This design was run with a modified .lib file in place of the original IHP SG13G2 PDK's. Gate delays, capacitances and power were changed (see the excerpt below), so these are not the results of the original IHP SG13G2. The PDK's .lef, .gds and wire RC files are unchanged.

**config.mk**
```make
export PLATFORM = ihp-sg13g2
export DESIGN_NAME = digi_ota_cal_ctrl
export DESIGN_NICKNAME = d
export VERILOG_FILES = /design/src/rtl/digi_ota_pkg.sv /design/src/rtl/digi_ota_sync2.sv /design/src/rtl/digi_ota_cal_ctrl.sv
export SDC_FILE = /design/constraint.sdc
export NUM_CORES = 1
export LEC_CHECK = 0
export BUFFER_PORTS_ARGS = -buffer_cell sg13g2_buf_2
export CORE_MARGIN = 22
export CORE_UTILIZATION = 57
export CTS_CLUSTER_DIAMETER = 100
export DETAILED_ROUTE_END_ITERATION = 7
export LIB_FILES = /design/modified/sg13g2_stdcell_typ_1p20V_25C.lib
export PLACE_DENSITY = 0.86
export SLEW_MARGIN = 10
export SYNTH_ARGS = -nofsm -noshare
export SYNTH_HDL_FRONTEND = slang
export SYNTH_SLANG_ARGS = --single-unit
export TNS_END_PERCENT = 50
```
**constraint.sdc**
```tcl
create_clock -name clk -period 2.29 [get_ports clk]
set_input_delay 0.1145 -clock clk [delete_from_list [all_inputs] [get_ports clk]]
set_output_delay 0.1145 -clock clk [all_outputs]
set_load 0.03 [all_outputs]
```
**src/rtl/digi_ota_pkg.sv**
```systemverilog
// Shared types and defaults for the OTA calibration sequencer.
// State encoding, parameter defaults and the midscale trim helper.
package digi_ota_pkg;

  typedef enum logic [2:0] {
    ST_IDLE,
    ST_CAL_SETTLE,
    ST_CAL_VOTE,
    ST_SMP_SETTLE,
    ST_SMP_CAPTURE
  } state_t;

  localparam int TRIM_W_DEF     = 5;
  localparam int SETTLE_CYC_DEF = 4;
  localparam int VOTE_LOG2_DEF  = 2;

  function automatic logic [31:0] TRIM_MID(input int w);
    return 32'd1 << (w - 1);
  endfunction

endpackage

```
**src/rtl/digi_ota_sync2.sv**
```systemverilog
// Two-flop synchronizer for the asynchronous comparator output.
// Both stages clear to 0 on reset.
module digi_ota_sync2 (
  input  logic clk,
  input  logic rst_n,
  input  logic d,
  output logic q
);

  logic meta;

  // shift the raw level through two flops
  always_ff @(posedge clk or negedge rst_n) begin
    if (!rst_n) begin
      meta <= 1'b0;
      q    <= 1'b0;
    end else begin
      meta <= d;
      q    <= meta;
    end
  end

endmodule

```
**src/rtl/digi_ota_cal_ctrl.sv**
```systemverilog
// SAR offset-trim calibration and periodic sample scheduler
// for the digital OTA/comparator macro.
module digi_ota_cal_ctrl
  import digi_ota_pkg::*;
#(
  parameter int TRIM_W     = TRIM_W_DEF,
  parameter int SETTLE_CYC = SETTLE_CYC_DEF,
  parameter int VOTE_LOG2  = VOTE_LOG2_DEF
) (
  input  logic              clk,
  input  logic              rst_n,
  input  logic              ena,
  input  logic              start_cal,
  input  logic              run,
  input  logic              cmp_in,
  output logic              ota_en,
  output logic              short_in,
  output logic [TRIM_W-1:0] trim,
  output logic              cal_busy,
  output logic              cal_done,
  output logic              sample_valid,
  output logic              sample_bit
);

  localparam int CW    = 8;
  localparam int VW    = VOTE_LOG2 + 1;
  localparam int VOTES = 1 << VOTE_LOG2;
  localparam int IW    = (TRIM_W > 1) ? $clog2(TRIM_W) : 1;
  localparam logic [TRIM_W-1:0] MID = TRIM_W'(TRIM_MID(TRIM_W));

  state_t          state;
  state_t          nxt;
  logic [CW-1:0]   cnt;
  logic [VW-1:0]   ones;
  logic [VW-1:0]   ones_tot;
  logic [IW-1:0]   bit_idx;
  logic            cmp_s;
  logic            settle_done;
  logic            vote_last;
  logic            maj;
  logic            last_bit;
  logic            cal_st;
  logic            start_go;
  logic            cap_ok;

  digi_ota_sync2 u_sync (
    .clk   (clk),
    .rst_n (rst_n),
    .d     (cmp_in),
    .q     (cmp_s)
  );

  assign settle_done = cnt == CW'(SETTLE_CYC - 1);
  assign vote_last   = cnt == CW'(VOTES - 1);
  assign ones_tot    = ones + VW'(cmp_s);
  assign maj         = ones_tot > VW'(VOTES / 2);
  assign last_bit    = bit_idx == '0;
  assign cal_st      = (state == ST_CAL_SETTLE) ||
                       (state == ST_CAL_VOTE);
  assign start_go    = (nxt == ST_CAL_SETTLE) && !cal_st;
  assign cap_ok      = ena && (state == ST_SMP_CAPTURE) &&
                       !start_cal;

  // state register
  always_ff @(posedge clk or negedge rst_n) begin
    if (!rst_n) state <= ST_IDLE;
    else        state <= nxt;
  end

  // next-state decode; ena low overrides everything
  always_comb begin
    nxt = state;
    if (!ena) begin
      nxt = ST_IDLE;
    end else begin
      unique case (state)
        ST_IDLE: begin
          if (start_cal)  nxt = ST_CAL_SETTLE;
          else if (run)   nxt = ST_SMP_SETTLE;
        end
        ST_CAL_SETTLE: begin
          if (settle_done) nxt = ST_CAL_VOTE;
        end
        ST_CAL_VOTE: begin
          if (vote_last)
            nxt = last_bit ? ST_IDLE : ST_CAL_SETTLE;
        end
        ST_SMP_SETTLE: begin
          if (start_cal)        nxt = ST_CAL_SETTLE;
          else if (settle_done) nxt = ST_SMP_CAPTURE;
        end
        ST_SMP_CAPTURE: begin
          if (start_cal) nxt = ST_CAL_SETTLE;
          else if (run)  nxt = ST_SMP_SETTLE;
          else           nxt = ST_IDLE;
        end
        default: nxt = ST_IDLE;
      endcase
    end
  end

  // level outputs straight from the state
  always_comb begin
    ota_en   = state != ST_IDLE;
    short_in = cal_st;
    cal_busy = cal_st;
  end

  // dwell counter and vote accumulator, cleared on every state change
  always_ff @(posedge clk or negedge rst_n) begin
    if (!rst_n) begin
      cnt  <= '0;
      ones <= '0;
    end else begin
      if (state == ST_IDLE || nxt != state) cnt <= '0;
      else                                  cnt <= cnt + CW'(1);
      if (state == ST_CAL_VOTE && nxt == state) ones <= ones_tot;
      else                                      ones <= '0;
    end
  end

  // SAR trim register: trial bit set, resolved by majority, then next bit
  always_ff @(posedge clk or negedge rst_n) begin
    if (!rst_n) begin
      trim    <= MID;
      bit_idx <= '0;
    end else if (!ena) begin
      if (cal_st) trim <= MID;
    end else if (start_go) begin
      trim    <= MID;
      bit_idx <= IW'(TRIM_W - 1);
    end else if (state == ST_CAL_VOTE && vote_last) begin
      trim[bit_idx] <= !maj;
      if (!last_bit) begin
        trim[bit_idx - IW'(1)] <= 1'b1;
        bit_idx <= bit_idx - IW'(1);
      end
    end
  end

  // registered pulses and captured decision
  always_ff @(posedge clk or negedge rst_n) begin
    if (!rst_n) begin
      cal_done     <= 1'b0;
      sample_valid <= 1'b0;
      sample_bit   <= 1'b0;
    end else begin
      cal_done     <= ena && state == ST_CAL_VOTE &&
                      vote_last && last_bit;
      sample_valid <= cap_ok;
      if (cap_ok) sample_bit <= cmp_s;
    end
  end

endmodule
```
**ihp-sg13g2_excerpts/config.mk**
```make
# From ihp-sg13g2/config.mk (excerpt)
# A value set with ?= is a default, which the design's own settings replace.
export DONT_USE_CELLS += \
sg13g2_lgcp_1 \
sg13g2_sighold \
sg13g2_slgcp_1 \
sg13g2_dfrbp_2
export IO_PLACER_V ?= Metal2
export IO_PLACER_H ?= Metal3
export CORE_MARGIN ?= 17.5
export PLACE_DENSITY ?= 0.65
export MIN_ROUTING_LAYER    ?= Metal2
export MAX_ROUTING_LAYER    ?= Metal5
```
**ihp-sg13g2_excerpts/tech.lef**
```lef
# From ihp-sg13g2/lef/sg13g2_tech.lef (excerpt)
LAYER Metal2
  TYPE ROUTING ;
  DIRECTION VERTICAL ;
  PITCH 0.48 ;
  WIDTH 0.20 ;
END Metal2
LAYER Metal3
  TYPE ROUTING ;
  DIRECTION HORIZONTAL ;
  PITCH 0.42 ;
  WIDTH 0.20 ;
END Metal3
LAYER Metal4
  TYPE ROUTING ;
  DIRECTION VERTICAL ;
  PITCH 0.48 ;
  WIDTH 0.20 ;
END Metal4
LAYER Metal5
  TYPE ROUTING ;
  DIRECTION HORIZONTAL ;
  PITCH 0.42 ;
  WIDTH 0.20 ;
END Metal5
# From ihp-sg13g2/lef/sg13g2_stdcell.lef (excerpt)
SITE CoreSite
  CLASS CORE ;
  SIZE 0.48 BY 3.78 ;
END CoreSite
```
**ihp-sg13g2_excerpts/setRC.tcl**
```tcl
# From ihp-sg13g2/setRC.tcl (excerpt)
# kohm/um and pF/um, for estimates until the routed wires are extracted.
set_layer_rc -layer Metal2 -resistance 2.53519E-03 -capacitance 1.69121E-04
set_layer_rc -layer Metal3 -resistance 1.54329E-03 -capacitance 1.82832E-04
set_layer_rc -layer Metal4 -resistance 6.31424E-04 -capacitance 1.66454E-04
set_layer_rc -layer Metal5 -resistance 6.84051E-04 -capacitance 8.57431E-05
set_wire_rc -signal -resistance 2.07259E-03 -capacitance 1.73072E-04
set_wire_rc -clock -resistance 2.48603E-03 -capacitance 1.44812E-04
```
**ihp-sg13g2_excerpts/modified/cells.lib**
```liberty
/* Modified .lib (not the original IHP SG13G2 values) */
/* Excerpt of the modified library that the flow read. It holds, for a selection of cell families,
   the type with the most total area after synthesis of the first run. It also covers part of the
   worst setup path after synthesis of the first run. Delay tables are given for some arcs of that
   path, cut to the rows and columns near its slews and loads. Where several tables fit an arc's
   edges, the slowest sets its delay; tables that set no delay on this path are left out. The other
   tables are samples, cut to their first index points. Other cells, attributes and tables are
   omitted. */
/* /design/modified/sg13g2_stdcell_typ_1p20V_25C.lib (modified) */
library (sg13g2_stdcell_typ_1p20V_25C) {
  delay_model : table_lookup;
  capacitive_load_unit (1,pf);
  leakage_power_unit : "1pW";
  time_unit : "1ns";
  voltage_unit : "1V";
  nom_voltage : 1.2;
  power_lut_template (POWER_7x7ds1) {
    variable_1 : input_transition_time;
    variable_2 : total_output_net_capacitance;
  }
  lu_table_template (TIMING_DELAY_7x7ds1) {
    variable_1 : input_net_transition;
    variable_2 : total_output_net_capacitance;
  }
  power_lut_template (passive_POWER_7x1ds1) {
    variable_1 : input_transition_time;
  }
  cell (sg13g2_a21o_1) {
    area : 12.7008;
    pin (X) {
      direction : "output";
      function : "((A1*A2)+B1)";
      max_capacitance : 0.3;
      timing () {
        related_pin : "B1";
        timing_sense : positive_unate;
        timing_type : combinational;
        when : "(A1 * !A2)";
        cell_rise (TIMING_DELAY_7x7ds1) {
          index_1 ("0.0186, 0.0966, 0.174, 0.3294");
          index_2 ("0.001, 0.0234, 0.039");
          values ( \
            "0.0687621, 0.154937, 0.21119", \
            "0.113033, 0.201236, 0.257665", \
            "0.14066, 0.231897, 0.288349", \
            "0.179209, 0.276627, 0.333" \
          );
        }
      }
    }
    pin (A1) {
      direction : "input";
      capacitance : 0.00255453;
    }
    pin (A2) {
      direction : "input";
      capacitance : 0.0026389;
    }
    pin (B1) {
      direction : "input";
      capacitance : 0.00247373;
    }
  }
  cell (sg13g2_a21oi_1) {
    area : 9.072;
    cell_leakage_power : 130.504;
    pin (Y) {
      direction : "output";
      function : "!((A1*A2)+B1)";
      max_capacitance : 0.3;
    }
    pin (A1) {
      direction : "input";
      capacitance : 0.00283308;
    }
    pin (A2) {
      direction : "input";
      capacitance : 0.00286652;
    }
    pin (B1) {
      direction : "input";
      capacitance : 0.00270559;
    }
  }
  cell (sg13g2_a221oi_1) {
    area : 14.5152;
    pin (Y) {
      direction : "output";
      function : "!((A1*A2)+(B1*B2)+C1)";
      max_capacitance : 0.3;
      timing () {
        related_pin : "C1";
        timing_sense : negative_unate;
        timing_type : combinational;
        when : "(!A1 * !A2 * B1 * !B2)";
        cell_rise (TIMING_DELAY_7x7ds1) {
          index_1 ("0.0186, 0.0966");
          index_2 ("0.001, 0.0234, 0.039");
          values ( \
            "0.079086, 0.296251, 0.444206", \
            "0.116003, 0.338234, 0.486837" \
          );
        }
      }
    }
    pin (A1) {
      direction : "input";
      capacitance : 0.00278856;
    }
    pin (A2) {
      direction : "input";
      capacitance : 0.00282232;
    }
    pin (B1) {
      direction : "input";
      capacitance : 0.00274906;
    }
    pin (B2) {
      direction : "input";
      capacitance : 0.00283935;
    }
    pin (C1) {
      direction : "input";
      capacitance : 0.00268455;
    }
  }
  cell (sg13g2_and2_1) {
    area : 9.072;
    cell_leakage_power : 228.433;
    pin (X) {
      direction : "output";
      function : "(A*B)";
      max_capacitance : 0.3;
      timing () {
        related_pin : "A";
        timing_sense : positive_unate;
        timing_type : combinational;
        cell_rise (TIMING_DELAY_7x7ds1) {
          index_1 ("0.0966, 0.174");
          index_2 ("0.001, 0.0234, 0.039");
          values ( \
            "0.124094, 0.211989, 0.266959", \
            "0.15071, 0.239646, 0.2949" \
          );
        }
      }
    }
    pin (A) {
      direction : "input";
      capacitance : 0.00259341;
    }
    pin (B) {
      direction : "input";
      capacitance : 0.00258684;
    }
  }
  cell (sg13g2_buf_2) {
    area : 9.072;
    cell_leakage_power : 375.798;
    pin (X) {
      direction : "output";
      function : "A";
      max_capacitance : 0.6;
      timing () {
        related_pin : "A";
        timing_sense : positive_unate;
        timing_type : combinational;
        cell_rise (TIMING_DELAY_7x7ds1) {
          index_1 ("0.0966, 0.174");
          index_2 ("0.001, 0.0468, 0.078");
          values ( \
            "0.158964, 0.280029, 0.354348", \
            "0.200146, 0.323729, 0.398162" \
          );
        }
      }
    }
    pin (A) {
      direction : "input";
      capacitance : 0.00267165;
    }
  }
  cell (sg13g2_dfrbpq_1) {
    area : 48.9888;
    cell_leakage_power : 924.034;
    pin (Q) {
      direction : "output";
      function : "IQ";
      max_capacitance : 0.3;
      timing () {
        related_pin : "CLK";
        timing_sense : non_unate;
        timing_type : rising_edge;
        cell_fall (TIMING_DELAY_7x7ds1) {
          index_1 ("0.0186, 0.0966, 0.174");
          index_2 ("0.001, 0.0234");
          values ( \
            "0.157371, 0.2133", \
            "0.195732, 0.25179", \
            "0.221521, 0.277549" \
          );
        }
      }
    }
    pin (CLK) {
      direction : "input";
      capacitance : 0.00238192;
      internal_power () {
        rise_power (passive_POWER_7x1ds1) {
          index_1 ("0.0186, 0.0966, 0.174");
          values ( \
            "0.0127038, 0.0122596, 0.0122899" \
          );
        }
      }
    }
    pin (D) {
      direction : "input";
      capacitance : 0.00122087;
    }
    pin (RESET_B) {
      direction : "input";
      capacitance : 0.00437453;
    }
    ff (IQ,IQN) {
      clear : "RESET_B'";
      clocked_on : "CLK";
      next_state : "D";
    }
  }
  cell (sg13g2_inv_1) {
    area : 5.4432;
    cell_leakage_power : 108.996;
    pin (Y) {
      direction : "output";
      function : "!(A)";
      max_capacitance : 0.3;
      timing () {
        related_pin : "A";
        timing_sense : negative_unate;
        timing_type : combinational;
        cell_rise (TIMING_DELAY_7x7ds1) {
          index_1 ("0.0186, 0.0966, 0.174");
          index_2 ("0.001, 0.0234");
          values ( \
            "0.038456, 0.158757", \
            "0.0744885, 0.238199", \
            "0.0924889, 0.301126" \
          );
        }
      }
    }
    pin (A) {
      direction : "input";
      capacitance : 0.00283878;
    }
  }
  cell (sg13g2_mux2_1) {
    area : 18.144;
    cell_leakage_power : 352.265;
    pin (X) {
      direction : "output";
      function : "(!S*A0)+(S*A1)";
      max_capacitance : 0.3;
      timing () {
        related_pin : "A0";
        timing_sense : positive_unate;
        timing_type : combinational;
        cell_rise (TIMING_DELAY_7x7ds1) {
          index_1 ("0.0186, 0.0966");
          index_2 ("0.001, 0.0234, 0.039");
          values ( \
            "0.0902045, 0.170837, 0.221519", \
            "0.130753, 0.211765, 0.262558" \
          );
        }
      }
    }
    pin (A0) {
      direction : "input";
      capacitance : 0.00250249;
    }
    pin (A1) {
      direction : "input";
      capacitance : 0.00259615;
    }
    pin (S) {
      direction : "input";
      capacitance : 0.00454528;
    }
  }
  cell (sg13g2_nand2_1) {
    area : 7.2576;
    cell_leakage_power : 94.2449;
    pin (Y) {
      direction : "output";
      function : "!(A*B)";
      max_capacitance : 0.3;
      timing () {
        related_pin : "A";
        timing_sense : negative_unate;
        timing_type : combinational;
        cell_rise (TIMING_DELAY_7x7ds1) {
          index_1 ("0.0186, 0.0966, 0.174");
          index_2 ("0.001, 0.0234");
          values ( \
            "0.0222636, 0.0851231", \
            "0.0428315, 0.126923", \
            "0.0530957, 0.160042" \
          );
        }
      }
    }
    pin (A) {
      direction : "input";
      capacitance : 0.00277049;
    }
    pin (B) {
      direction : "input";
      capacitance : 0.002859;
    }
  }
  cell (sg13g2_nor2_1) {
    area : 7.2576;
    cell_leakage_power : 94.5328;
    pin (Y) {
      direction : "output";
      function : "!(A+B)";
      max_capacitance : 0.3;
      internal_power () {
        related_pin : "B";
        rise_power (POWER_7x7ds1) {
          index_1 ("0.0186, 0.0966, 0.174");
          index_2 ("0.001, 0.0234");
          values ( \
            "0.00315613, 0.00374646", \
            "0.00303827, 0.00338857", \
            "0.00325599, 0.00335732" \
          );
        }
      }
    }
    pin (A) {
      direction : "input";
      capacitance : 0.00337515;
    }
    pin (B) {
      direction : "input";
      capacitance : 0.00324016;
    }
  }
  cell (sg13g2_nor3_2) {
    area : 16.3296;
    pin (Y) {
      direction : "output";
      function : "!(A+B+C)";
      max_capacitance : 0.6;
      timing () {
        related_pin : "A";
        timing_sense : negative_unate;
        timing_type : combinational;
        cell_rise (TIMING_DELAY_7x7ds1) {
          index_1 ("0.0966, 0.174");
          index_2 ("0.001, 0.0468");
          values ( \
            "0.103431, 0.329039", \
            "0.119655, 0.352733" \
          );
        }
      }
    }
    pin (A) {
      direction : "input";
      capacitance : 0.00639326;
    }
    pin (B) {
      direction : "input";
      capacitance : 0.0063845;
    }
    pin (C) {
      direction : "input";
      capacitance : 0.00618475;
    }
  }
  cell (sg13g2_o21ai_1) {
    area : 9.072;
    cell_leakage_power : 144.37;
    pin (Y) {
      direction : "output";
      function : "!((A1+A2)*B1)";
      max_capacitance : 0.3;
      timing () {
        related_pin : "A1";
        timing_sense : negative_unate;
        timing_type : combinational;
        cell_rise (TIMING_DELAY_7x7ds1) {
          index_1 ("0.0186, 0.0966, 0.174");
          index_2 ("0.001, 0.0234, 0.039");
          values ( \
            "0.0755309, 0.252699, 0.374012", \
            "0.107744, 0.289316, 0.410949", \
            "0.128689, 0.320654, 0.442733" \
          );
        }
      }
      internal_power () {
        related_pin : "B1";
        rise_power (POWER_7x7ds1) {
          index_1 ("0.0186, 0.0966");
          index_2 ("0.001, 0.0234, 0.039");
          values ( \
            "0.00148448, 0.00193465, 0.00192797", \
            "0.00135005, 0.00172776, 0.00176192" \
          );
        }
      }
    }
    pin (A1) {
      direction : "input";
      capacitance : 0.00357384;
    }
    pin (A2) {
      direction : "input";
      capacitance : 0.00354104;
    }
    pin (B1) {
      direction : "input";
      capacitance : 0.00340221;
    }
  }
  cell (sg13g2_or3_1) {
    area : 12.7008;
    cell_leakage_power : 198.734;
    pin (X) {
      direction : "output";
      function : "(A+B+C)";
      max_capacitance : 0.3;
    }
    pin (A) {
      direction : "input";
      capacitance : 0.0025164;
    }
    pin (B) {
      direction : "input";
      capacitance : 0.0024518;
    }
    pin (C) {
      direction : "input";
      capacitance : 0.00233099;
    }
  }
  cell (sg13g2_or4_1) {
    area : 14.5152;
    pin (X) {
      direction : "output";
      function : "(A+B+C+D)";
      max_capacitance : 0.3;
      timing () {
        related_pin : "B";
        timing_sense : positive_unate;
        timing_type : combinational;
        cell_fall (TIMING_DELAY_7x7ds1) {
          index_1 ("0.0186, 0.0966, 0.174");
          index_2 ("0.001, 0.0234, 0.039");
          values ( \
            "0.288307, 0.42653, 0.492097", \
            "0.330483, 0.468956, 0.534811", \
            "0.361975, 0.501418, 0.567646" \
          );
        }
      }
    }
    pin (A) {
      direction : "input";
      capacitance : 0.00251021;
    }
    pin (B) {
      direction : "input";
      capacitance : 0.00242224;
    }
    pin (C) {
      direction : "input";
      capacitance : 0.00239046;
    }
    pin (D) {
      direction : "input";
      capacitance : 0.00231082;
    }
  }
  cell (sg13g2_xnor2_1) {
    area : 14.5152;
    cell_leakage_power : 198.662;
    pin (Y) {
      direction : "output";
      function : "!(A^B)";
      max_capacitance : 0.3;
      timing () {
        related_pin : "A";
        timing_sense : non_unate;
        timing_type : combinational;
        cell_rise (TIMING_DELAY_7x7ds1) {
          index_1 ("0.0186, 0.0966, 0.174");
          index_2 ("0.001, 0.0234");
          values ( \
            "0.0603797, 0.206921", \
            "0.090951, 0.242627", \
            "0.109942, 0.273467" \
          );
        }
      }
    }
    pin (A) {
      direction : "input";
      capacitance : 0.00460987;
    }
    pin (B) {
      direction : "input";
      capacitance : 0.00417241;
    }
  }
}
```
Results with the modified .lib:
### Word-level counts from Yosys, hierarchy flattened

Index checks and enable logic that the tools add are counted.

| storage, ports and cells | value |
|---|---|
| logic and storage cells | 77 |
| bits of input ports | 6 |
| register bits | 27 |
| output and inout port bits | 11 |

| operators by class | value |
|---|---|
| $lt $le $gt $ge | 5 |
| $add $sub $neg | 3 |
| equality and inequality tests | 10 |
| bitwise logic cells | 1 |
| reductions and logical operators | 22 |
| multiplexer cells | 26 |

Operator list:

| kind | count |
|---|---|
| $mux W3 | 11 |
| $mux W5 | 5 |
| $pmux W3 S5 | 1 |
| $logic_and A1 B1 Y1 | 10 |
| $add A8 B1 Y8 const B | 1 |
| $eq A8 B2 Y1 const B | 1 |
| $lt A3 B4 Y1 const B | 2 |
| $mux W8 | 1 |
| $demux W1 S3 | 2 |
| $eq A3 B1 Y1 const B | 2 |
| $eq A3 B2 Y1 const B | 2 |
| $ge A3 B1 Y1 const B | 2 |
| $logic_not A3 Y1 | 2 |
| $bwmux W5 | 1 |
| $or A5 B5 Y5 | 1 |
| $mux W2 | 2 |
| $reduce_bool A2 Y1 | 2 |
| $add A3 B1 Y3 | 1 |
| $eq A3 B3 Y1 | 1 |
| $eq A3 B3 Y1 const B | 1 |
| $gt A3 B2 Y1 const B | 1 |
| $logic_not A1 Y1 | 3 |
| $mux W1 | 3 |
| $ne A3 B1 Y1 const B | 1 |
| other kinds (7) | 8 |

### Longest topological paths before layout

Gate-level depths: netlist of the first run.

| depth | value |
|---|---|
| word-level depth | 10 |
| gate-level depth with buffers | 8 |
| depth with buffers taken out | 6 |

### Modules after synthesis

A second synthesis of the first run with hierarchy kept.

| second synthesis, totals | value |
|---|---|
| cells, all modules | 150 |
| area, all modules | 2,558.3 um^2 |

Modules (own cells, without submodules):

| module | cells each | seq. area each (um^2) | area each (um^2) | times used |
|---|---|---|---|---|
| digi_ota_cal_ctrl | 148 | 1,224.7 | 2,460.3 | 1 |
| digi_ota_sync2 | 2 | 98.0 | 98.0 | 1 |

### Worst setup path after synthesis of the first run

No wires, ideal clock.

| path | value |
|---|---|
| path kind | flip-flop to flip-flop |
| start point | reg cnt[4] |
| end point | reg bit_idx[2] |
| setup time | 0.121 ns |
| setup slack | 0.670 ns |
| buffers on the path | 1 |
| clock period less this slack | 1.620 ns |
| data arrival time | 1.498 ns |
| cell stages (with the launch flop) | 8 |
| data required time | 2.169 ns |
| cell sequence | dfrbpq_1 or4_1 nor3_2 and2_1 a21oi_2 a221oi_1 buf_2 a21o_1 |

| between the ends | value |
|---|---|
| longest elaborated chain between the ends | 9 |
| elaborated cells between the ends (all ways) | 14 |
| classes of those cells | eq/ne (3); mux (7); reduce/logical (4) |

RTL lines:

| element | line | source |
|---|---|---|
| start: declaration | digi_ota_cal_ctrl.sv:33 | `logic [CW-1:0] cnt;` |
| start signal: assignment | digi_ota_cal_ctrl.sv:116 | `else cnt <= cnt + CW'(1);` |
| $eq A8 B2 Y1 * | digi_ota_cal_ctrl.sv:53, digi_ota_cal_ctrl.sv:54 |  |
| $mux W3 | digi_ota_cal_ctrl.sv:90 | `else if (settle_done) nxt = ST_SMP_CAPTURE;` |
| $mux W3 | digi_ota_cal_ctrl.sv:89 | `if (start_cal) nxt = ST_CAL_SETTLE;` |
| $pmux W3 S5 | digi_ota_cal_ctrl.sv:76 | `unique case (state)` |
| $mux W3 | digi_ota_cal_ctrl.sv:73 | `if (!ena) begin` |
| $eq A3 B1 Y1 | digi_ota_cal_ctrl.sv:60 | `assign start_go = (nxt == ST_CAL_SETTLE) && !cal_st;` |
| $logic_and A1 B1 Y1 | digi_ota_cal_ctrl.sv:60 |  |
| $ne A2 B1 Y1 (no source line) or $reduce_bool A2 Y1 (tied branches) | - |  |
| $reduce_and A3 Y1 (no source line) | - |  |
| end signal: assignment | digi_ota_cal_ctrl.sv:131 | `bit_idx <= IW'(TRIM_W - 1);` |
| end signal: assignment | digi_ota_cal_ctrl.sv:136 | `bit_idx <= bit_idx - IW'(1);` |
| end: declaration | digi_ota_cal_ctrl.sv:36 | `logic [IW-1:0] bit_idx;` |

Mark *: on every way between the ends. The rest lies on a longest branch, timed or not.
A chain may end at the register's enable or synchronous reset.

### Worst setup path after layout of the first run

Ends and elaborated chain as after synthesis.

### Use of the excerpt's cells after synthesis of the first run

Instances and area:

| library cell | count | area of all instances (um^2) |
|---|---|---|
| dfrbpq_1 | 27 | 1,322.7 |
| nor2_1 | 25 | 181.4 |
| o21ai_1 | 14 | 127.0 |
| nand2_1 | 15 | 108.9 |
| a21oi_1 | 8 | 72.6 |
| xnor2_1 | 5 | 72.6 |
| inv_1 | 7 | 38.1 |
| and2_1 | 4 | 36.3 |
| mux2_1 | 2 | 36.3 |
| a221oi_1 | 2 | 29.0 |
| or3_1 | 2 | 25.4 |
| buf_2 | 2 | 18.1 |
| nor3_2 | 1 | 16.3 |
| or4_1 | 1 | 14.5 |
| a21o_1 | 1 | 12.7 |
| other types (12) | 38 | 388.2 |
| all cells | 154 | 2,500.2 |

### Worst setup path after synthesis of the first run, arc by arc

No wires, ideal clock.

| start of the path | value |
|---|---|
| path kind | flip-flop to flip-flop |
| clock arrival at the launching flip-flop | 0.0000 ns |

Arcs:

| library cell | pins | edge in and out | input slew (ns) | fanout | output load (pF) | arc delay (ns) | output arrival (ns) |
|---|---|---|---|---|---|---|---|
| dfrbpq_1 | CLK -> Q | rise -> fall | 0.0000 | 5 | 0.0152 | 0.1837 | 0.1837 |
| or4_1 | B -> X | fall -> fall | 0.0564 | 3 | 0.0123 | 0.3787 | 0.5624 |
| nor3_2 | A -> Y | fall -> rise | 0.1142 | 6 | 0.0182 | 0.1925 | 0.7549 |
| and2_1 | A -> X | rise -> rise | 0.1688 | 2 | 0.0082 | 0.1776 | 0.9325 |
| a21oi_2 | A1 -> Y | rise -> fall | 0.0643 | 2 | 0.0054 | 0.0812 | 1.0136 |
| a221oi_1 | C1 -> Y | fall -> rise | 0.0737 | 1 | 0.0027 | 0.1221 | 1.1357 |
| buf_2 | A -> X | rise -> rise | 0.1368 | 8 | 0.0248 | 0.2440 | 1.3797 |
| a21o_1 | B1 -> X | rise -> rise | 0.1098 | 1 | 0.0012 | 0.1186 | 1.4983 |

| end of the path | value |
|---|---|
| data arrival time | 1.4983 ns |
| data required time | 2.1687 ns |
| setup slack | 0.6704 ns |

Results with the modified .lib:
==> results of run 1 <==
per-layer routing:
| metal | routed length [um] | vias up |
|---|---|---|
| Metal2 | 2130 | 540 |
| Metal1 | - | 595 |
| Metal5 | 15 | - |
| Metal3 | 1810 | 51 |
| Metal4 | 205 | 3 |
cell type report:
cell class,instances,area (um^2)
Clock buffer,6,54.4
Fill cell,202,1470
Inverter,7,38.1
Multi-Input combinational cell,116,1110
Sequential cell,27,1320
Timing Repair Buffer,25,238
flip-flops by register name, summed over array words and instances, names as in the netlist:
register	cells
sample_valid	1
trim	5
state	3
bit_idx	3
cal_done	1
sample_bit	1
cnt	8
u_sync.meta	1
u_sync.q	1
ones	3
synthesized netlist by cell type:
| cell type | instances |
|---|---|
| sg13g2_nand4_1 | 1 |
| sg13g2_and2_1 | 4 |
| sg13g2_inv_1 | 7 |
| sg13g2_nand2b_1 | 6 |
| sg13g2_dfrbpq_1 | 27 |
| sg13g2_buf_2 | 2 |
| sg13g2_nor3_2 | 1 |
| sg13g2_or2_1 | 1 |
| sg13g2_buf_1 | 2 |
| sg13g2_nand2_1 | 15 |
| sg13g2_nor3_1 | 4 |
| sg13g2_nand3b_1 | 2 |
| sg13g2_xor2_1 | 5 |
| sg13g2_nor2b_1 | 6 |
| sg13g2_nor2_1 | 25 |
| sg13g2_o21ai_1 | 14 |
| sg13g2_xnor2_1 | 5 |
| sg13g2_a21o_1 | 1 |
| sg13g2_a221oi_1 | 2 |
| sg13g2_a21oi_2 | 1 |
| sg13g2_nor4_1 | 2 |
| sg13g2_or4_1 | 1 |
| sg13g2_a22oi_1 | 1 |
| sg13g2_mux2_1 | 2 |
| sg13g2_or3_1 | 2 |
| sg13g2_a21oi_1 | 8 |
| sg13g2_nand3_1 | 7 |
critical path, cell delays in order, from the launching register on:
cell	delay, ns
sg13g2_dfrbpq_1	0.25
sg13g2_or4_1	0.40
sg13g2_nor3_2	0.25
sg13g2_and2_1	0.20
sg13g2_a21oi_2	0.10
sg13g2_a221oi_1	0.47
sg13g2_a21o_1	0.26
metrics by stage:
step / instances / power, uW / setup WS (ns)
floorplan: 154 / 805 / 0.670
global placement: 172 / 827 / 0.416
detailed placement: 172 / 832 / 0.331
CTS: 179 / 948 / 0.273
global route: 181 / 972 / 0.119
finish: 181 / 945 / 0.238
worst max-delay path by stage:
stage	startpoint	to	slack (ns)
5_1_grt	cnt[4]$_DFF_PN0_	bit_idx[2]$_DFFE_PN0P_	0.12
3_3_place_gp	cnt[4]$_DFF_PN0_	bit_idx[2]$_DFFE_PN0P_	0.42
4_1_cts	cnt[4]$_DFF_PN0_	bit_idx[2]$_DFFE_PN0P_	0.27
6_report	cnt[4]$_DFF_PN0_	bit_idx[2]$_DFFE_PN0P_	0.24
2_1_floorplan	cnt[4]$_DFF_PN0_	bit_idx[2]$_DFFE_PN0P_	0.67
3_5_place_dp	cnt[4]$_DFF_PN0_	bit_idx[2]$_DFFE_PN0P_	0.33
where the power goes:
group          switching [uW]  internal (uW)
combinational            50.9           28.3
sequential               6.94            727
clock                    86.2           45.7
total                     144            801
logic make-up after synthesis:
family	after synthesis	share of synthesized area (%)
AOI/OAI and AO/OA	27	10.7
muxes	2	1.45
buffers and inverters	11	2.83
xor gates and xnor gates	10	5.81
DFF	27	52.9
and+or+nand+nor	77	26.3
placed cells by master (no fill, tap or decap):
cell type,count
sg13g2_a21o_1,1
sg13g2_nand3_1,7
sg13g2_o21ai_1,14
sg13g2_a221oi_1,2
sg13g2_nor4_1,2
sg13g2_dlygate4sd3_1,3
sg13g2_nand4_1,1
sg13g2_xnor2_1,5
sg13g2_a21oi_2,1
sg13g2_nor3_2,1
sg13g2_xor2_1,5
sg13g2_nand2b_1,6
sg13g2_nor3_1,4
sg13g2_nor2b_1,6
sg13g2_buf_1,6
sg13g2_dfrbpq_1,27
sg13g2_nor2_1,25
sg13g2_buf_2,22
sg13g2_or3_1,2
sg13g2_or4_1,1
sg13g2_mux2_1,2
sg13g2_a22oi_1,1
sg13g2_or2_1,1
sg13g2_nand2_1,15
sg13g2_nand3b_1,2
sg13g2_a21oi_1,8
sg13g2_and2_1,4
sg13g2_inv_1,7
==> impl_summary.md, run 1 <==
Outcome
The flow ran to the end, and the final reports show no timing, DRC or antenna violations.

Floorplan
The initialized floorplan defines 17 standard-cell rows. Across the placement rows, the number of tap cells is 0. The die covers 0.0122 mm^2. The effective utilization at floorplan is 59.2%. The die is 110 um wide. The floorplan step set the die height to 110 um. The core box area is 0.00423 mm^2. The I/O pin count is 17.

Critical path
The worst register-to-register path begins at cnt[4]$_DFF_PN0_. The worst register-to-register path has a setup slack of 0.24 ns. The endpoint of the most critical register-to-register path is bit_idx[2]$_DFFE_PN0P_. The category of the most critical setup path is reg -> reg. Data on the critical path is required at its endpoint by 2.54 ns.

The data arrival time at the worst-slack endpoint is 2.30 ns. Along the worst path, the maximum fanout reaches 8. Measured in cells, the most critical reg-to-reg path has a length of 6. The type of element launching the critical path is a flip-flop. The type of destination of the critical path is a flip-flop.

CTS
The hold buffer count at CTS is 1. The sink count of the clock tree is 27. In this run, CTS created clock tree buffers numbering 5. The clock-pin slew on the worst setup and hold paths is 0.12 ns. The number of buffers inserted by post-CTS setup repair is 0. The clock passes through at most 2 buffers. The clock tree from TritonCTS is done. The insertion delay to the later sink of the worst-skew pair is 0.37 ns. In this run the number of H-tree levels came out at 2.

The tree is rooted in a sg13g2_buf_2. In this run, post-CTS repair resized a total of 0 instances.

Timing
The clock arrives with 0.00563 ns of skew. Derived from the worst setup path, the maximum achievable clock frequency is 487 MHz. The total count of hold-check failures in the final report came to 0.

The worst slack on hold paths is 0.0518 ns. The actual slew at the worst max-slew pin is 0.682 ns. The worst max-slew margin expressed relative to the limit is 72.8%. Setup violations remaining at the end of the flow were counted as 0. After layout, the worst path uses 89.6% of the clock period. Setup repair after global routing left no endpoint under its margin. The number of max-fanout violations in the final report was 0. The number of slew-limit violations in the final report is 0.

After routing, the total negative slack on setup checks comes to 0 ns. The shortest clock period the worst path allows after layout is 2.05 ns.

Routing
In the routed layout, each cell is associated on average with a via count of 6.57. After detailed routing, the number of remaining DRC violations is 0. For this block, the via count after detailed routing is 1189. After detailed routing, the average wire length per cell comes to 23.0 um. For this block, the initial DRC count from the detailed router was 80. The remaining number of nets flagged by the antenna check after routing is 0.

The number of search-and-repair iterations in the first detailed-routing pass is 4. The final wirelength is 4.17 mm.

Global route
The Metal4 usage in global routing is 0%. Entering global routing, the biggest net connects 9 pins. The initial antenna violation count is 0.

The sum of overflow across all layers after global routing is 0. The global routing stage identified its most utilized layer as Metal2. The number of global-route vias before repair was 1130. For this run, the total global-route usage over all layers was measured as 4.99%. The Metal3 demand-to-capacity share in global routing is 7.99%.

The wire length of the first global-routing pass is 6.62 mm. In the global route stage, Metal2 resource usage came out at 12.5%.

Synth
For this run, the number of Yosys warnings is 1. The cell area after synthesis is 0.00250 mm^2. The synthesized instance count is 154. The top-area cell type share of the netlist area is 52.9%. A synthesized cell averages 16.2 um^2. The unique cell type count in the Yosys netlist is 27. The sequential share of the synthesized area is 52.9%.

The cell type with the largest total area after synthesis is sg13g2_dfrbpq_1. The flip-flop and latch count after synthesis is 27. By area the synthesized netlist is led by sg13g2_dfrbpq_1 (53%), sg13g2_nor2_1 (7.3%), sg13g2_o21ai_1 (5.1%), sg13g2_nand2_1 (4.4%), sg13g2_a21oi_1 (2.9%). The number of nets in the synthesized netlist is 160.

Power and ir drop
The worst ir drop on vdd is 5.92 mV. Power spread over the standard cell area amounts to 343 mW/mm^2. For this design the static power due to leakage is 0.201 uW.

Job
The total of max-cap violations is 0.

Final layout
0 antenna diodes ended up in the layout. The fraction of layout cells with a size suffix above 1 is 13.3%. The final design utilization is 65.3%. The net count of the finished layout is 188.

The finished cells cover 0.00276 mm^2. Relative to the synthesized area, the layout overhead comes to 10.4%.

Min path
In this run the worst hold path is classified as in -> async.

Place
The half-perimeter wire length after detailed placement is 3.18 mm. The count of input and output buffers is 16. The weighted congestion at the end of routability-driven global placement is 0.501. The cell area after placement is 0.00266 mm^2.
Power figures use the tool's default switching activity.
==> run 2, diff against run 1 <==
==> constraint.sdc (replaced) <==
create_clock -name clk -period 2.29 [get_ports clk]
set_input_delay 0 -clock clk [delete_from_list [all_inputs] [get_ports clk]]
set_output_delay 0 -clock clk [all_outputs]
set_load 0.03 [all_outputs]
Results with the modified .lib:
==> run 2 against run 1 <==
Compared with the run above: combinational power up 0.9%; flip-flop and latch count unchanged; power is 0.34% lower; final cell count increased by 1.1%; critical path type unchanged.
==> impl_summary.md, run 2 (synthesis gave the netlist of run 1 again) <==
Timing
The worst max-slew margin expressed relative to the limit is 73.8% (+0.99 points). The total count of hold-check failures in the final report is 0 (unchanged). The number of max-fanout violations in the final report is 0 (unchanged). The worst setup skew after layout is 0.0107 ns (+0.00509 ns). The post-route setup TNS is 0 ns (unchanged). The worst slack on hold paths is 0.164 ns (+0.112 ns). The timing-limited maximum frequency came to 504 MHz (+3.5%). The number of slew-limit violations in the final report came to 0 (unchanged). The count of final setup violators is 0 (unchanged).

The actual slew at the worst max-slew pin came to 0.657 ns (-0.0249 ns). The final clock period utilization by the worst path was 86.6% (-3.0 points). Setup repair after global routing left no endpoint under its margin. The shortest clock period the worst path allows after layout is 1.98 ns (-0.0692 ns).

CTS
The number of resized instances in the post-cts repair step came to 0 (unchanged). The TritonCTS buffer count is 5 (unchanged). The number of buffers inserted by post-CTS setup repair was 0 (unchanged). The cell at the root of the clock tree is sg13g2_buf_2. The sink count of the clock tree is 27 (unchanged). The number of levels the H-tree was split into was 2 (unchanged).

TritonCTS built the clock tree. The insertion delay to the later sink of the worst-skew pair was 0.37 ns (about the same). The clock-pin slew on the worst setup and hold paths is 0.12 ns (about the same). The hold buffer count at CTS is 5 (+4). The worst-case clock buffer depth is 2 (unchanged).

Global route
The initial antenna violation count is 0 (unchanged). The sum of overflow across all layers after global routing is 0 (unchanged). The maximum number of pins on one net before global-route repair is 9 (unchanged).

The number of global-route vias before repair was 1138 (+0.71%). The total global routing track utilization came to 4.86% (-0.13 points). The wire length of the first global-routing pass was 6.60 mm (-0.44%).

Power and ir drop
The worst ir drop on vdd was 2.24 mV (-62%). The leakage power is 0.197 uW (-1.9%). The areal power density over the cells is 337 mW/mm^2 (-1.5%).

Critical path
STA classifies the critical path startpoint as a flip-flop. The data arrival time at the worst-slack endpoint is 2.24 ns (-0.06 ns). The signal on the critical path passes through or4_1 -> nor3_2 -> and2_1 -> a21oi_2 -> a221oi_1 -> a21o_1. The slowest cell on the critical path is sg13g2_a221oi_1. The worst-path maximum fanout is 8 (unchanged). The worst path required time is 2.55 ns (about the same).

The setup path with the least slack is of type reg -> reg. The type of destination of the critical path is a flip-flop. The highest cell delay on the worst timing path is 0.46 ns (about the same).

Place
The weighted congestion at the end of routability-driven global placement came to 0.501 (about the same). The count of input and output buffers is 16 (unchanged). The half-perimeter wire length after detailed placement was 3.19 mm (+0.34%).

Floorplan
The effective utilization at floorplan is 59.2% (unchanged). The I/O pin count is 17 (unchanged). The count of inserted tapcells came to 0 (unchanged). The row count is 17 (unchanged). The core box area came to 0.00423 mm^2 (unchanged). The width of the die is 110 um (unchanged). The die outline height is 110 um (unchanged). The die outline area is 0.0122 mm^2 (unchanged).

Job
The total of max-cap violations was 0 (unchanged).

Min path
The path class of the lowest-slack min-delay path is in -> reg.

Final layout
Leaving out fill and tap cells, the most frequent cell in the layout is sg13g2_dfrbpq_1. Relative to the synthesized area, the layout overhead comes to 11.7%. The net count of the finished layout is 190 (+1.1%). The flip-flop count of the largest register after layout came to 8 (unchanged).

The register ranked first by flip-flop count is cnt. The fraction of layout cells with a size suffix above 1 is 13.1% (-0.14 points). The antenna diode count was 0 (unchanged). The largest registers in the layout are cnt: 8 flops, trim: 5 flops. The top cell types in the final layout, fill and taps aside, are sg13g2_dfrbpq_1 (27), sg13g2_nor2_1 (25), sg13g2_buf_2 (22). The count of fill cells added during filler insertion was 201 (-0.50%).

Outcome
The run finished with clean final reports.

Routing
The residual DRC count came to 0 (unchanged). The wire length per cell is 22.3 um (-3.3%). The count of vias placed by the detailed router is 1176 (-1.1%). The final wirelength is 4.07 mm (-2.3%). The starting DRC count in detailed routing is 49 (-39%). The number of vias per cell after detailed routing is 6.43 (-2.2%). The remaining number of nets flagged by the antenna check after routing is 0 (unchanged). The number of search-and-repair iterations in the first detailed-routing pass came to 4 (unchanged).
## run 2: changes by cell type in the layout (fill, tap and decap cells not counted)
cell / previous run / this run
sg13g2_dlygate4sd3_1: 3 / 5
## run 2: layer usage
layer,up-vias,wire [um],global-route usage (%)
Metal1,596,-,-
Metal2,521,2200,12.6
Metal3,55,1720,7.52
Metal4,4,147,0
Metal5,-,9,0
## run 2: power by group
group / internal (uW) / switching, uW / total (uW)
Clock: 45.6 / 81.7 / 127
Sequential: 728 / 7.14 / 735
Combinational: 29.0 / 50.9 / 79.9
## run 2: critical path, delay by kind of cell, from the launching register on
kind	cells	cell delay, ns
and+or+nand+nor	3	0.83
AOI/OAI and AO/OA	3	0.81
DFF	1	0.25
## run 2: final timing paths
check / start / end / slack, ns / depth (start not counted)
worst max register to register: cnt[4]$_DFF_PN0_ / bit_idx[2]$_DFFE_PN0P_ / 0.31 / 6
worst max-delay path: cnt[4]$_DFF_PN0_ / bit_idx[2]$_DFFE_PN0P_ / 0.31 / 6
worst min-delay path: run / state[0]$_DFF_PN0_ / 0.16 / 5
min in group asynchronous: rst_n / state[2]$_DFF_PN0_ / 0.54 / 2
worst min register to register: u_sync.meta$_DFF_PN0_ / u_sync.q$_DFF_PN0_ / 0.22 / 0
max in group asynchronous: rst_n / sample_bit$_DFFE_PN0P_ / 1.02 / 4
## run 2: area by class of cell
type / count / area (um^2) / share of cell area (%)
clock buffers: 6 / 54.4 / 1.95
repair buffers: 27 / 270 / 9.68
flip-flops and latches: 27 / 1320 / 47.4
multi-input cells: 116 / 1110 / 39.6
inverters: 7 / 38.1 / 1.36
## run 2: metrics by stage
step	cell area, um^2	utilization [%]	power, uW	setup slack, ns	std cells
2_1_floorplan	2500	-	805	0.670	154
3_3_place_gp	2660	62.9	827	0.404	172
3_5_place_dp	2660	62.9	833	0.358	172
4_1_cts	2790	66.1	946	0.323	183
5_1_grt	2790	66.1	966	0.154	183
6_report	2790	66.1	942	0.307	183
==> run 3, diff against run 2 <==
Settings changed: MAX_ROUTING_LAYER set to Metal4.
Results with the modified .lib:
==> run 3 against run 2 <==
Compared with the run above: non-clock buffer count unchanged; design area unchanged; critical path type unchanged; sequential share of layout area unchanged; clock skew increased by 0.0011 ns; largest cell class unchanged; worst setup slack worse by 0.0079 ns; largest power group unchanged.
==> impl_summary.md, run 3 (synthesis gave the netlist of run 1 again) <==
Final layout
The top cell types in the final layout, fill and taps aside, are sg13g2_dfrbpq_1 (27), sg13g2_nor2_1 (25), sg13g2_buf_2 (22). The flip-flop count of the largest register after layout came to 8 (unchanged). Leaving out fill and tap cells, the most frequent cell in the layout is sg13g2_dfrbpq_1. The area growth from synthesis to layout is 11.7% (unchanged).

The antenna diode count is 0 (unchanged). The largest registers in the layout are cnt: 8 flops, trim: 5 flops. The net count of the finished layout is 190 (unchanged). The register ranked first by flip-flop count is cnt. The fraction of layout cells with a size suffix above 1 is 13.1% (unchanged). The count of fill cells added during filler insertion was 201 (unchanged).

Timing
The actual slew at the worst max-slew pin is 0.651 ns (-0.00572 ns). The post-route setup TNS came to 0 ns (unchanged). The number of slew-limit violations in the final report is 0 (unchanged). The timing-limited maximum frequency came to 502 MHz (-0.39%).

The number of max-fanout violations in the final report is 0 (unchanged). Setup repair after global routing left no endpoint under its margin. The worst setup skew after layout is 0.0118 ns (+0.00105 ns). The total count of hold-check failures in the final report was 0 (unchanged). The final clock period utilization by the worst path is 86.9% (+0.34 points). The worst max-slew margin expressed relative to the limit was 74.0% (+0.23 points).

The shortest clock period the worst path allows after layout came to 1.99 ns (+0.00786 ns). The count of final setup violators came to 0 (unchanged).

Critical path
The data arrival time at the worst-slack endpoint was 2.25 ns (about the same). The worst setup path is launched from a flip-flop. The worst-path maximum fanout is 8 (unchanged). The number of logic stages on the critical path including buffering is 6 (unchanged). The buffers plus inverters on the worst setup path is 0 (unchanged).

The worst path required time is 2.55 ns (about the same). The critical path goes through or4_1 -> nor3_2 -> and2_1 -> a21oi_2 -> a221oi_1 -> a21o_1. The worst-case reg-to-reg path depth is 6 (unchanged).

The startpoint identified for the worst register-to-register timing path is cnt[4]$_DFF_PN0_. The family with the most delay on the worst path is simple AND/OR/NAND/NOR gates. The slowest stage of the critical path is the sg13g2_a221oi_1 cell. The category of the most critical setup path is reg -> reg. The highest cell delay on the worst timing path was 0.45 ns (about the same). The worst setup path is captured at a flip-flop. The most critical setup path has its startpoint at cnt[4]$_DFF_PN0_.

Floorplan
The I/O pin count is 17 (unchanged). The die outline area is 0.0122 mm^2 (unchanged). The effective utilization at floorplan came to 59.2% (unchanged). The count of inserted tapcells is 0 (unchanged). The core box area is 0.00423 mm^2 (unchanged). The width of the die is 110 um (unchanged). The die outline height is 110 um (unchanged). The row count is 17 (unchanged).

Place
The half-perimeter wire length after detailed placement is 3.19 mm (unchanged). The weighted congestion at the end of routability-driven global placement is 0.621 (+24%). The count of input and output buffers is 16 (unchanged).

CTS
The number of buffers inserted by post-CTS setup repair was 0 (unchanged). The clock-pin slew on the worst setup and hold paths is 0.12 ns (about the same). The insertion delay to the later sink of the worst-skew pair is 0.37 ns (about the same). The sink count of the clock tree came to 27 (unchanged). The worst-case clock buffer depth came to 2 (unchanged). The number of levels the H-tree was split into came to 2 (unchanged). The number of resized instances in the post-cts repair step was 0 (unchanged). The cell at the root of the clock tree is sg13g2_buf_2. The TritonCTS buffer count is 5 (unchanged). TritonCTS built the clock tree. The hold buffer count at CTS was 5 (unchanged).

Min path
The worst hold path begins at run. The count of cells along the worst hold path is 5 (unchanged). The path class of the lowest-slack min-delay path is in -> reg.

Global route
The sum of overflow across all layers after global routing is 0 (unchanged). The initial antenna violation count was 0 (unchanged). The wire length of the first global-routing pass came to 6.61 mm (+0.21%). The total global routing track utilization is 6.80% (+1.9 points).

The number of global-route vias before repair was 1137 (-0.088%). The maximum number of pins on one net before global-route repair is 9 (unchanged).

Power and ir drop
The post-layout total power is 942 uW (about the same). The areal power density over the cells is 337 mW/mm^2 (about the same). The worst ir drop on vdd is 2.23 mV (-0.32%). The leakage power is 0.197 uW (unchanged).

Routing
The final wirelength came to 4.08 mm (+0.15%). The starting DRC count in detailed routing is 56 (+14%). The number of search-and-repair iterations in the first detailed-routing pass is 4 (unchanged). The wire length per cell is 22.3 um (+0.15%). The count of vias placed by the detailed router is 1162 (-1.2%). The residual DRC count is 0 (unchanged). The number of vias per cell after detailed routing is 6.35 (-1.2%). The remaining number of nets flagged by the antenna check after routing is 0 (unchanged).

Job
The total of max-cap violations is 0 (unchanged).

Outcome
The run finished with clean final reports.
[run 3: path summary, 6_finish.rpt]
check,to,slack (ns)
min in group asynchronous,state[2]$_DFF_PN0_,0.54
worst max-delay path,bit_idx[2]$_DFFE_PN0P_,0.30
worst min register to register,u_sync.q$_DFF_PN0_,0.22
worst max register to register,bit_idx[2]$_DFFE_PN0P_,0.30
worst min-delay path,state[0]$_DFF_PN0_,0.18
max in group asynchronous,sample_bit$_DFFE_PN0P_,1.02
[run 3: power breakdown]
group	switching [uW]	internal, uW
clock	81.7	45.6
combinational	50.9	29.0
sequential	7.07	728
total	140	802
[run 3: layout make-up]
type	instances	area [um^2]	share of cell area [%]
Sequential cell	27	1320	47.4
Multi-Input combinational cell	116	1110	39.6
Clock buffer	6	54.4	1.95
Timing Repair Buffer	27	270	9.68
Inverter	7	38.1	1.36
[run 3: worst reg2reg max path: cells and delay by family (launching register included)]
kind,cells,stage delay [ns]
simple gates,3,0.83
compound gates,3,0.80
flops,1,0.25
[run 3: layer usage]
metal   up-vias  track usage [%]  wire, um
Metal1      596                -         -
Metal2      526             12.6      2200
Metal3       40             7.52      1740
Metal4        0                0       139
Metal5        -                -         0
[run 3: stage by stage]
stage,cells,hold slack [ns],utilization [%],cell area (um^2),worst slack [ns]
floorplan,154,0.0329,-,2500,0.670
finish,183,0.176,66.1,2790,0.299
global route,183,0.195,66.1,2790,0.141
CTS,183,0.158,66.1,2790,0.323
detailed placement,172,0.133,62.9,2660,0.358
global placement,172,0.132,62.9,2660,0.404
